===== config.mk =====
export PLATFORM = ihp-sg13g2
export DESIGN_NAME = la_capture
export DESIGN_NICKNAME = d
export VERILOG_FILES = /design/src/rtl/la_pkg.sv /design/src/rtl/la_sample_ram.sv /design/src/rtl/la_capture.sv
export SDC_FILE = /design/constraint.sdc
export NUM_CORES = 1
export LEC_CHECK = 0
export ABC_AREA = 1
export BUFFER_PORTS_ARGS = -buffer_cell sg13g2_buf_4
export CAP_MARGIN = 0
export CORE_UTILIZATION = 65
export CTS_CLUSTER_SIZE = 6
export DETAILED_ROUTE_END_ITERATION = 8
export PLACE_DENSITY = 0.95
export SYNTH_ARGS = -nofsm -noshare
export SYNTH_HDL_FRONTEND = slang
export SYNTH_SLANG_ARGS = --single-unit
export TNS_END_PERCENT = 1

===== constraint.sdc =====
create_clock -name clk -period 2.1 [get_ports clk]
set_input_delay 0.21 -clock clk [delete_from_list [all_inputs] [get_ports clk]]
set_output_delay 0.21 -clock clk [all_outputs]
set_load 0.005 [all_outputs]

===== src/rtl/la_pkg.sv =====
// Shared types and helpers for the logic-analyzer capture engine.
package la_pkg;

  // Widest probe vector the trigger helper handles; narrower samples are
  // zero-extended by the caller, so unused upper bits never affect a match.
  localparam int LA_MAX_W = 64;

  // Capture engine states; the encoding is exported on state_o for debug.
  typedef enum logic [1:0] {
    IDLE    = 2'd0,
    ARMED   = 2'd1,
    CAPTURE = 2'd2,
    READOUT = 2'd3
  } la_state_t;

  // Masked pattern compare: a bit takes part only where mask is 1, so an
  // all-zero mask matches any sample.
  function automatic logic la_match(input logic [LA_MAX_W-1:0] samp,
                                    input logic [LA_MAX_W-1:0] mask,
                                    input logic [LA_MAX_W-1:0] value);
    return (((samp ^ value) & mask) == '0);
  endfunction

endpackage


===== src/rtl/la_sample_ram.sv =====
// Sample buffer: DEPTH x WIDTH register array with a synchronous write port
// and an asynchronous read port. Contents are deliberately not reset.
module la_sample_ram #(
  parameter  int WIDTH = 8,
  parameter  int DEPTH = 16,
  localparam int CNT_W = $clog2(DEPTH)
) (
  input  logic             clk,
  input  logic             we,
  input  logic [CNT_W-1:0] waddr,
  input  logic [WIDTH-1:0] wdata,
  input  logic [CNT_W-1:0] raddr,
  output logic [WIDTH-1:0] rdata
);

  logic [WIDTH-1:0] mem [DEPTH];

  // Store one sample per enabled cycle at the write address.
  always_ff @(posedge clk) begin
    if (we) begin
      mem[waddr] <= wdata;
    end
  end

  assign rdata = mem[raddr];

endmodule


===== src/rtl/la_capture.sv =====
// Logic-analyzer capture engine: registers the LA probe bits, waits for a
// masked trigger once armed, stores DEPTH consecutive samples starting with
// the triggering one, then replays them over a valid/ready handshake.
module la_capture
  import la_pkg::*;
#(
  parameter  int WIDTH = 8,
  parameter  int DEPTH = 16,
  localparam int CNT_W = $clog2(DEPTH)
) (
  input  logic             clk,
  input  logic             reset,
  input  logic             arm,
  input  logic             abort,
  input  logic [WIDTH-1:0] trig_mask,
  input  logic [WIDTH-1:0] trig_value,
  input  logic [WIDTH-1:0] la_in,
  output logic [WIDTH-1:0] rd_data,
  output logic             rd_valid,
  input  logic             rd_ready,
  output logic             busy,
  output logic             done,
  output logic [1:0]       state_o
);

  localparam logic [CNT_W-1:0] LAST_ADDR = CNT_W'(DEPTH - 1);

  la_state_t        state;
  logic [WIDTH-1:0] samp;
  logic [WIDTH-1:0] rd_hold;
  logic [CNT_W-1:0] wr_ptr;
  logic [CNT_W-1:0] rd_ptr;
  logic             rd_valid_q;
  logic             busy_q;
  logic             done_q;

  logic             hit;
  logic             xfer;
  logic             mem_we;
  logic [CNT_W-1:0] mem_waddr;
  logic [WIDTH-1:0] mem_rdata;

  // Probe bits pass through one register so trigger and storage see the
  // same, glitch-free sample.
  always_ff @(posedge clk or posedge reset) begin
    if (reset) begin
      samp <= '0;
    end else begin
      samp <= la_in;
    end
  end

  assign hit  = la_match(LA_MAX_W'(samp), LA_MAX_W'(trig_mask), LA_MAX_W'(trig_value));
  assign xfer = rd_valid_q && rd_ready;

  // The hit sample always lands in word 0; every capture cycle after that
  // writes at wr_ptr. An abort suppresses the write since the buffer is
  // being discarded anyway.
  always_comb begin
    mem_we    = 1'b0;
    mem_waddr = wr_ptr;
    if (!abort) begin
      case (state)
        ARMED: begin
          if (hit) begin
            mem_we    = 1'b1;
            mem_waddr = '0;
          end
        end
        CAPTURE: begin
          mem_we = 1'b1;
        end
        default: begin
          mem_we = 1'b0;
        end
      endcase
    end
  end

  la_sample_ram #(
    .WIDTH (WIDTH),
    .DEPTH (DEPTH)
  ) u_ram (
    .clk   (clk),
    .we    (mem_we),
    .waddr (mem_waddr),
    .wdata (samp),
    .raddr (rd_ptr),
    .rdata (mem_rdata)
  );

  // Control FSM with registered busy/rd_valid/done; abort overrides arm and
  // every other transition, and never produces a done pulse.
  always_ff @(posedge clk or posedge reset) begin
    if (reset) begin
      state      <= IDLE;
      wr_ptr     <= '0;
      rd_ptr     <= '0;
      rd_valid_q <= 1'b0;
      busy_q     <= 1'b0;
      done_q     <= 1'b0;
    end else begin
      done_q <= 1'b0;
      if (xfer) begin
        rd_ptr <= rd_ptr + 1'b1;
      end
      if (abort) begin
        state      <= IDLE;
        rd_valid_q <= 1'b0;
        busy_q     <= 1'b0;
      end else begin
        case (state)
          IDLE: begin
            if (arm) begin
              state  <= ARMED;
              busy_q <= 1'b1;
            end
          end
          ARMED: begin
            if (hit) begin
              wr_ptr <= CNT_W'(1);
              state  <= CAPTURE;
            end
          end
          CAPTURE: begin
            wr_ptr <= wr_ptr + 1'b1;
            if (wr_ptr == LAST_ADDR) begin
              rd_ptr     <= '0;
              rd_valid_q <= 1'b1;
              state      <= READOUT;
            end
          end
          READOUT: begin
            if (xfer && (rd_ptr == LAST_ADDR)) begin
              rd_valid_q <= 1'b0;
              busy_q     <= 1'b0;
              done_q     <= 1'b1;
              state      <= IDLE;
            end
          end
          default: begin
            state <= IDLE;
          end
        endcase
      end
    end
  end

  // Remember the last presented word so rd_data stays defined and steady
  // whenever the reader is not being offered data.
  always_ff @(posedge clk or posedge reset) begin
    if (reset) begin
      rd_hold <= '0;
    end else begin
      rd_hold <= rd_data;
    end
  end

  assign rd_data  = rd_valid_q ? mem_rdata : rd_hold;
  assign rd_valid = rd_valid_q;
  assign busy     = busy_q;
  assign done     = done_q;
  assign state_o  = state;

endmodule


After elaboration in Yosys (flattened, before gate mapping)
Memories as Yosys holds them, arrays and structs flattened.
Cells that the tools add are included.
{"block": "word_totals", "reg_bits": 29, "latchBits": 0, "ramBits": 128, "rom_bits": 0, "inputBits": 29, "output_inout_bits": 13, "elab_cells": 66, "memories": 1}
{"block": "op_classes", "n_addsub": 2, "mul": 0, "n_div": 0, "magnitude_cmp": 0, "n_eq_ne": 10, "shift": 0, "n_mux": 31, "bitwise_logic": 3, "reduce_logical": 11}
{"name": "u_ram.mem", "depth": 16, "word_bits": 8, "read_ports": 1, "rd_clocked_by_memory_dff": 0, "write_ports": 1, "line": "la_sample_ram.sv:16", "text": "logic [WIDTH-1:0] mem [DEPTH];"}
{"op": "logical NOT 64 bit", "count": 1}
{"op": "2-to-1 mux 4 bit", "count": 8}
{"op": "2-to-1 mux 1 bit", "count": 12}
{"op": "!= test 3 bit (second input constant)", "count": 4}
{"op": "2-to-1 mux 2 bit", "count": 5}
{"op": "AND reduction 3 bit", "count": 3}
{"op": "adder 4 x 1 -> 4 bit (second input constant)", "count": 2}
{"op": "AND 8 bit", "count": 1}
{"op": "== test 4 bit (second input constant)", "count": 2}
{"op": "2-to-1 mux 8 bit", "count": 1}
{"op": "one-hot mux 2 bit (4 select lines)", "count": 1}
{"op": "one-hot mux 4 bit (2 select lines)", "count": 1}
{"op": "XOR 8 bit", "count": 1}
{"op": "one-hot mux 1 bit (2 select lines)", "count": 3}
{"op": "nonzero test 3 bit", "count": 2}
{"op": "== test 2 bit (second input constant)", "count": 2}
{"op": "AND reduction 4 bit", "count": 1}
{"op": "== test 2 x 1 -> 1 bit (second input constant)", "count": 1}
{"op": "logical AND 1 bit", "count": 2}
{"op": "logical NOT 2 bit", "count": 1}
{"op": "!= test 2 bit (second input constant)", "count": 1}
{"op": "nonzero test 2 bit", "count": 1}
{"op": "inverter 1 bit", "count": 1}

Longest topological paths before layout
Gate-level depths: netlist of run 1.
{"block": "depth", "word_depth": 8, "mapped_depth": 14, "depth_no_buf": 11}

By module
Synthesis of run 1 repeated with hierarchy kept, for this count alone.
{"block": "unflattened", "hier_cells": 940, "area_unflattened_um2": 14330.1}
{"mod": "la_sample_ram", "n_inst": 1, "cells_per_inst": 779, "area_per_inst_um2": 11784.5, "seq_area_each_um2": 6270.6}
{"mod": "la_capture", "n_inst": 1, "cells_per_inst": 161, "area_per_inst_um2": 2545.6, "seq_area_each_um2": 1420.7}

Worst setup path after synthesis of run 1
Ideal clock, no wire load.
{"block": "synth_timing", "path_type": "register -> register", "start": "register state[1] (netlist: state_o[1])", "end": "memory u_ram.mem[11][1]", "setup_ps": 127, "t_arrival_ps": 1049, "required_time_ps": 1973, "setup_slack_ps": 924, "path_stages_with_launch": 12, "n_path_buf": 3, "synth_period_minus_slack_ps": 1176, "path_cell_list": "dfrbpq_1 > inv_2 > nor2_2 > inv_1 > nor2_2 > buf_8 > inv_8 > nor3_2 > buf_8 > nand2_2 > buf_4 > o21ai_1"}
{"block": "synth_between", "elab_chain_cells": 5, "word_cells_on_any_way": 8, "cone_classes": "2 x eq/ne; 6 x mux"}
{"item": "start: declaration", "line": "la_capture.sv:28", "text": "la_state_t state;"}
{"item": "start signal: assignment", "line": "la_capture.sv:96", "text": "state <= IDLE;"}
{"item": "start signal: assignment", "line": "la_capture.sv:108", "text": "state <= IDLE;"}
{"item": "start signal: assignment", "line": "la_capture.sv:115", "text": "state <= ARMED;"}
{"item": "== test 2 bit / == test 2 x 1 -> 1 bit (equally long branches)", "line": "la_capture.sv:63", "text": "case (state)"}
{"item": "one-hot mux 1 bit (2 select lines)", "line": "la_capture.sv:63"}
{"item": "2-to-1 mux 1 bit", "line": "la_capture.sv:62", "text": "if (!abort) begin"}
{"item": "2-to-1 mux 1 bit", "line": "la_sample_ram.sv:20", "text": "if (we) begin"}
{"item": "2-to-1 mux 1 bit (implied by the code)", "line": "la_sample_ram.sv:21", "text": "mem[waddr] <= wdata;"}
{"item": "end: declaration", "line": "la_sample_ram.sv:16"}
Parallel ways exist; a longest one is shown, timed or not.

Final worst setup path of run 1
{"block": "layout_timing", "start": "register rd_ptr[0]", "end": "output rd_data[7]"}
{"block": "layout_between", "elab_chain_cells": 2}
{"item": "start: declaration", "line": "la_capture.sv:32", "text": "logic [CNT_W-1:0] rd_ptr;"}
{"item": "start signal: assignment", "line": "la_capture.sv:105", "text": "rd_ptr <= rd_ptr + 1'b1;"}
{"item": "memory read (16 x 8 bit)"}
{"item": "2-to-1 mux 8 bit", "line": "la_capture.sv:159", "text": "assign rd_data = rd_valid_q ? mem_rdata : rd_hold;"}
{"item": "end: declaration", "line": "la_capture.sv:18", "text": "output logic [WIDTH-1:0] rd_data,"}
Every way passes these cells.

==> results of run 1 <==
-- what timing repair did --
item / 4_1_cts / 5_1_grt
pin swaps: 0 / 3
resized for setup: 1 / 13
hold endpoints to repair: 9 / 0
setup buffers: 0 / 1
endpoints found under the setup margin: 2 / 42
hold buffers: 9 / 0
-- power by group through the flow --
stage | clock network [mW] | registers [mW] | logic, mW
floorplan | 0 | 5.31 | 1.10
global placement | 0 | 5.40 | 1.46
detailed placement | 0 | 5.43 | 1.53
CTS | 3.28 | 5.41 | 1.63
global route | 3.43 | 5.47 | 1.86
finish | 3.30 | 5.42 | 1.70
-- layout make-up --
class,instances,area (um^2),share of cell area
flip-flops and latches,157,7690,0.447
multi-input cells,664,5540,0.321
clock buffers,49,1500,0.0874
repair buffers,125,1310,0.0763
tie cells,128,929,0.0540
inverters,36,227,0.0132
clock inverters,3,16.3,0.000948
-- flip-flops by register name, summed over array words and instances, names as in the netlist --
signal     flops
rd_ptr         4
rd_hold        8
rd_valid       1
busy           1
wr_ptr         4
samp           8
done           1
state_o        2
u_ram.mem    128
-- metrics by stage --
stage               setup TNS, ps  total power, mW  hold slack, ps  instances   util
floorplan                       0             6.40             242       1047      -
global placement                0             6.86             275       1100  0.737
detailed placement              0             6.96             281       1100  0.737
CTS                             0             10.3            51.0       1161  0.817
global route                -85.3             10.8            70.3       1162  0.819
finish                          0             10.4            73.9       1162  0.819
-- layout by cell type, fill, tap and decap left out, types with 11 or more instances in the layout --
cell,count
buf_8,33
inv_1,30
a22oi_1,16
nand2b_1,52
buf_16,16
buf_4,42
nor2_1,31
buf_1,63
nand3_1,105
nand2_1,304
nor2_2,12
buf_2,11
and2_1,11
tiehi,128
a21oi_1,46
o21ai_1,51
dfrbpq_1,156
-- logic make-up after synthesis --
kind of cell,synth area share
AND/OR/NAND/NOR,0.314
XOR/XNOR,0.00207
buffers and inverters,0.0586
AO/OA/AOI/OAI,0.0779
other,0.000516
flip-flops,0.547
-- how the worst min path moves through the flow --
stage | from | end | slack (ps) | depth (start not counted)
floorplan | la_in[0] | samp[0]$_DFF_PP0_ | 240 | 0
global placement | u_ram.mem[8][4]$_DFFE_PP_ | u_ram.mem[8][4]$_DFFE_PP_ | 280 | 2
detailed placement | u_ram.mem[4][0]$_DFFE_PP_ | u_ram.mem[4][0]$_DFFE_PP_ | 280 | 2
CTS | rd_ready | rd_ptr[0]$_DFF_PP0_ | 50 | 3
global route | rd_ready | rd_ptr[0]$_DFF_PP0_ | 70 | 3
finish | rd_ready | rd_ptr[0]$_DFF_PP0_ | 70 | 3
-- worst max-delay path: cells and delay by family (launching register included) --
kind                   cells  cell delay, ps
buffers and inverters      3             460
AOI/OAI and AO/OA          1             110
and+or+nand+nor            5             650
DFF                        1             250
-- per-layer routing --
metal	GRT usage	vias to the layer above
Metal3	0.192	665
Metal2	0.371	3539
Metal1	-	3473
Metal5	0	-
Metal4	0.0237	34
==> reports/metrics.csv, run 1 <==
stage,metric,value,unit
detailed_routing,Iteration-0 DRC Markers,810,
yosys,post-synthesis sequential area ratio,0.547,
timing,Final Hold Viols,0,
yosys,number of distinct library cells after synthesis,27,
yosys,Cells after Synth,920,
timing,pins over their fanout limit,1,
yosys,most common cell in the netlist,nand2_1,
placed_design,Final HPWL DP,22000,um
final_layout,Area Overhead vs Synth,22.5,%
power_and_ir_drop,Flop pwr share,0.520,
yosys,Main synth FF type,dfrbpq_1,
floorplanning,initial core utilization,0.668,
power_and_ir_drop,Comb power frac,0.163,
flow_run,Max-Cap Viols,0,
timing,crit share post-route,0.979,
global_route,largest net degree at the start of global routing,17,
final_layout,design area,17200,um^2
timing,worst slew pin tran,587,ps
critical_path,r2r endpoint,u_ram.mem[10][0]$_DFFE_PP_,
power_and_ir_drop,Switch Pwr,2.39,mW
placed_design,Area after DPL,15500,um^2
critical_path,WP data arrival,1850,ps
critical_path,maximum net fanout on the critical path,8,
global_route,first-pass GRT wire length,52500,um
critical_path,critical path required time,1890,ps
detailed_routing,DRC,0,
yosys,top cell type's share of synthesized area,0.547,
power_and_ir_drop,Pleak,383,nW
yosys,"Avg Cell Area, Syn",15.3,um^2
yosys,"top cells by count, synth","nand2_1 (304), dfrbpq_1 (157), nand3_1 (105)",
yosys,Synth area leaders,"dfrbpq_1 (55%), nand2_1 (16%), nand3_1 (6.8%), nand2b_1 (3.4%), o21ai_1 (3.3%)",
timing,Final WS setup,45.0,ps
critical_path,Worst Setup End Kind,output pin,
critical_path,WS Path Type,flip-flop to output pin,
final_layout,Antenna diodes,0,
timing,RSZ-0062 raised after global routing,true,
detailed_routing,DR top layer,Metal5,
clocking,CTS Buffer Depth,3,
detailed_routing,Vias/cell,6.64,
power_and_ir_drop,peak supply drop,9000,uV
final_layout,fraction of layout cells with a size suffix above 1,0.115,
timing,clk_skew,7.87,ps
critical_path,R2R setup slack,240,ps
power_and_ir_drop,Internal,8.03,mW
placed_design,GPL Wtd Cong,0.515,
final_layout,fin nets,1190,
clocking,CTS sink cnt,157,
run_status,outcome,"complete, but fails checks",
final_layout,Fill cells,698,
floorplanning,die width,182,um
detailed_routing,drt first pass iters,5,
yosys,Mapped Area,14100,um^2
clocking,H-tree lvl count,5,
detailed_routing,WL/cell,29.6,um
global_route,gr usage total,0.141,
critical_path,CP Cell Sequence,"buf_1, buf_2, nand2b_1, nand3_1, nand3_1, nand3_1, and2_1, a21oi_1, buf_4",
detailed_routing,Routed Wire Length,34400,um
clocking,Skew-Pair Late Insertion Delay,370,ps
clocking,CTS Buf Count,49,
global_route,antenna violations before repair,0,
critical_path,Worst path slowest cell,dfrbpq_1,
floorplanning,I/O pin total,42,
detailed_routing,antenna-violating nets left,0,
clocking,clock root cell,buf_8,
critical_path,delay of the slowest critical-path stage,250,ps
timing,fmax,487,MHz
timing,Worst slew margin,0.766,
hold_path,hold crit path type,input port to flip-flop,
floorplanning,Rows,38,
critical_path,r2r startpoint,samp[7]$_DFF_PP0_,
floorplanning,Die Y,182,um
power_and_ir_drop,pwr/cell area,605,nW/um^2
critical_path,Worst setup SP type,flip-flop,
power_and_ir_drop,clock power share,0.317,
yosys,synth warn,1,
yosys,Synth area leader,dfrbpq_1,
timing,max-slew violations,0,
run_status,failing checks,max-fanout violations,
critical_path,Worst Setup SP,rd_ptr[0]$_DFF_PP0_,
placed_design,"worst slack, placed",337,ps
placed_design,IO Port Bufs,41,
critical_path,CP endpoint,rd_data[7],
detailed_routing,Metal4 wire len,4680,um
critical_path,r2r worst-path depth,12,
timing,final setup violation count,0,
floorplanning,Tap Count,0,
critical_path,"Top cell by count, worst path",nand3_1,
yosys,synthesized flop and latch total,157,
detailed_routing,via count,7711,
global_route,vias in the first global route,7208,
clocking,TritonCTS clock tree,done,
floorplanning,Die ar.,33100,um^2
detailed_routing,DRT Metal2 WL,16200,um
power_and_ir_drop,Sw Share,0.230,
detailed_routing,DR WL Metal3,13300,um
clocking,clock-pin slew on the worst setup and hold paths,20,ps
floorplanning,core footprint,21000,um^2
timing,min cycle time layout,2060,ps
global_route,Overflow after GRT,0,
(Power assumes the default switching activity.)
==> run 2, diff against run 1 <==
==> constraint.sdc (replaced) <==
create_clock -name clk -period 2.1 [get_ports clk]
set_input_delay 0 -clock clk [delete_from_list [all_inputs] [get_ports clk]]
set_output_delay 0 -clock clk [all_outputs]
set_load 0.005 [all_outputs]
==> run 2 against run 1 <==
Against the previous run:
- the run still ends with max-fanout violations unresolved
- count of clock-buffer cells in the layout did not move
- worst setup slack better by 14 ps
- fmax grew 0.69%
- design area down 0.37%
- core utilization is 0.30 points lower
- die area stayed put
- non-clock buffer count fell by 7
- combinational power down 5%
- sequential share of layout area increased by 0.15 points
- routed wire length is 3.1% lower
- sequential power is essentially flat
- largest cell class unchanged
==> reports/metrics.csv, run 2 (synthesis results as in run 1) <==
stage,metric,value,unit,change
placed_design,GPL Wtd Cong,0.501,,-2.6%
power_and_ir_drop,Comb power frac,0.157,,-0.006
global_route,Overflow after GRT,0,,unchanged
timing,clk_skew,11.6,ps,+3.77 ps
global_route,Metal3 usage,0.193,,+0.00114
timing,Final Hold Viols,0,,unchanged
detailed_routing,DRC,0,,unchanged
final_layout,Antenna diodes,0,,unchanged
global_route,GR Util Metal2,0.350,,-0.0210
power_and_ir_drop,Switch Pwr,2.32,mW,-3.0%
flow_run,Max-Cap Viols,0,,unchanged
power_and_ir_drop,Flop pwr share,0.525,,+0.005
global_route,"Most Used Layer, Global Route",Metal2,,
timing,crit share post-route,0.972,,-0.00668
detailed_routing,Routed Wire Length,33300,um,-3.1%
timing,setup TNS,0,ps,unchanged
critical_path,WS Path Type,flip-flop to output pin,,
power_and_ir_drop,clock power share,0.318,,about the same
global_route,antenna violations before repair,0,,unchanged
placed_design,Final HPWL DP,21700,um,-1.7%
critical_path,WP data arrival,2040,ps,+190 ps
floorplanning,Tap Count,0,,unchanged
floorplanning,I/O pin total,42,,unchanged
floorplanning,Rows,38,,unchanged
global_route,gr usage total,0.137,,-0.00402
final_layout,max reg flops,128,,unchanged
clocking,CTS Hold Bufs,12,,+3
clocking,CTS Buf Count,49,,unchanged
timing,worst slew pin tran,566,ps,-20.7 ps
power_and_ir_drop,Pleak,388,nW,+1.1%
hold_path,hold path depth,2,,-1
run_status,outcome,"complete, but fails checks",,
final_layout,"most common cell after layout, fill and taps aside",nand2_1,,
final_layout,most frequent cells in the layout,"nand2_1 (304), dfrbpq_1 (157), tiehi (128), nand3_1 (105), buf_1 (65)",,
detailed_routing,via count,7374,,-4.4%
critical_path,Worst Setup End Kind,output pin,,
floorplanning,Die ar.,33100,um^2,unchanged
timing,max-slew violations,0,,unchanged
final_layout,Fill cells,697,,-0.14%
final_layout,Area Overhead vs Synth,22.1,%,
clocking,CTS sink cnt,157,,unchanged
timing,RSZ-0062 raised after global routing,false,,
timing,pins over their fanout limit,1,,unchanged
global_route,largest net degree at the start of global routing,17,,unchanged
power_and_ir_drop,peak supply drop,10700,uV,+19%
detailed_routing,drt first pass iters,5,,unchanged
detailed_routing,antenna-violating nets left,0,,unchanged
detailed_routing,Vias/cell,6.38,,-3.8%
hold_path,Min-Delay Endpoint,samp[4]$_DFF_PP0_,,
timing,final setup violation count,0,,unchanged
timing,fmax,490,MHz,+0.69%
critical_path,r2r startpoint,samp[4]$_DFF_PP0_,,
clocking,clock-pin slew on the worst setup and hold paths,30,ps,about the same
power_and_ir_drop,Sw Share,0.224,,-0.00504
run_status,failing checks,max-fanout violations,,
final_layout,Multi-input gate area,5530,um^2,about the same
floorplanning,die width,182,um,unchanged
clocking,H-tree lvl count,5,,unchanged
timing,min cycle time layout,2040,ps,-14.0 ps
floorplanning,initial core utilization,0.668,,unchanged
final_layout,"Most flops, register",u_ram.mem,,
critical_path,r2r worst-path depth,10,,-2
critical_path,R2R setup slack,150,ps,-90 ps
clocking,post_cts resized,0,,-1
final_layout,fin nets,1183,,-0.59%
power_and_ir_drop,Internal,8.02,mW,-0.20%
final_layout,fraction of layout cells with a size suffix above 1,0.102,,-0.0132
clocking,Skew-Pair Late Insertion Delay,370,ps,about the same
detailed_routing,WL/cell,28.8,um,-2.5%
floorplanning,Die Y,182,um,unchanged
hold_path,hold_sp,la_in[4],,
detailed_routing,Iteration-0 DRC Markers,683,,-16%
power_and_ir_drop,pwr/cell area,603,nW/um^2,-0.48%
power_and_ir_drop,total power,10.3,mW,-0.84%
final_layout,FF/Latch Area,7690,um^2,about the same
critical_path,critical path required time,2100,ps,+210 ps
placed_design,IO Port Bufs,41,,unchanged
clocking,clock root cell,buf_8,,
critical_path,maximum net fanout on the critical path,8,,unchanged
clocking,Post-CTS Setup Bufs,0,,unchanged
floorplanning,core footprint,21000,um^2,unchanged
hold_path,hold crit path type,input port to flip-flop,,
clocking,TritonCTS clock tree,done,,
clocking,CTS Buffer Depth,3,,unchanged
critical_path,Worst setup SP type,flip-flop,,
global_route,Metal4 Usage GRT,0.0248,,+0.00108
timing,Worst slew margin,0.774,,+0.00825
final_layout,largest registers,"u_ram.mem (128), rd_hold (8), samp (8)",,
global_route,first-pass GRT wire length,51300,um,-2.3%
critical_path,r2r endpoint,u_ram.mem[7][6]$_DFFE_PP_,,
global_route,vias in the first global route,7187,,-0.29%
-- run 2: routing by layer --
layer | wire (um) | vias to the layer above
Metal5 | 46 | -
Metal4 | 4180 | 10
Metal3 | 13400 | 520
Metal2 | 15700 | 3383
Metal1 | - | 3461
-- run 2: stage by stage --
step / cell area (um^2) / util / setup slack [ps] / instances / hold slack, ps
floorplan: 15000 / - / 924 / 1047 / 32.2
global placement: 15400 / 0.734 / 433 / 1091 / 91.9
detailed placement: 15400 / 0.734 / 322 / 1091 / 91.8
CTS: 17200 / 0.816 / 125 / 1155 / 80.2
global route: 17200 / 0.816 / 6.95 / 1155 / 68.9
finish: 17200 / 0.816 / 59.0 / 1155 / 102
-- run 2: how the worst max path moves through the flow --
stage               depth (start not counted)                    endpoint  slack, ps                    from
finish                                      9                  rd_data[7]         60     rd_ptr[1]$_DFF_PP0_
global route                               10                  rd_data[5]          7     rd_ptr[0]$_DFF_PP0_
CTS                                         9                  rd_data[7]        120     rd_ptr[1]$_DFF_PP0_
detailed placement                         12  u_ram.mem[10][1]$_DFFE_PP_        320       samp[7]$_DFF_PP0_
global placement                           12  u_ram.mem[10][3]$_DFFE_PP_        430       samp[7]$_DFF_PP0_
floorplan                                  11  u_ram.mem[11][1]$_DFFE_PP_        920  state_o[1]$_DFFE_PP0P_
-- run 2: area by class of cell --
cell class,instances,share of cell area
sequential,157,0.448
multi-input combinational,664,0.322
clock buffer,49,0.0877
timing repair buffer,118,0.0736
tie,128,0.0542
inverter,36,0.0128
clock inverter,3,0.000952
-- run 2: worst max-delay path, cell delays in order, from the launching register on --
cell and delay (ps):
dfrbpq_1 190, inv_1 130, buf_1 240, buf_1 250, nand3_1 200, nand3_1 100, nand3_1 190, and2_1 130
a21oi_1 120, buf_4 130
-- run 2: power by group through the flow --
stage               clock network, mW  logic (mW)  registers, mW
CTS                              3.27        1.58           5.41
detailed placement                  0        1.51           5.43
global placement                    0        1.46           5.40
floorplan                           0        1.10           5.31
global route                     3.42        1.78           5.48
finish                           3.28        1.62           5.43
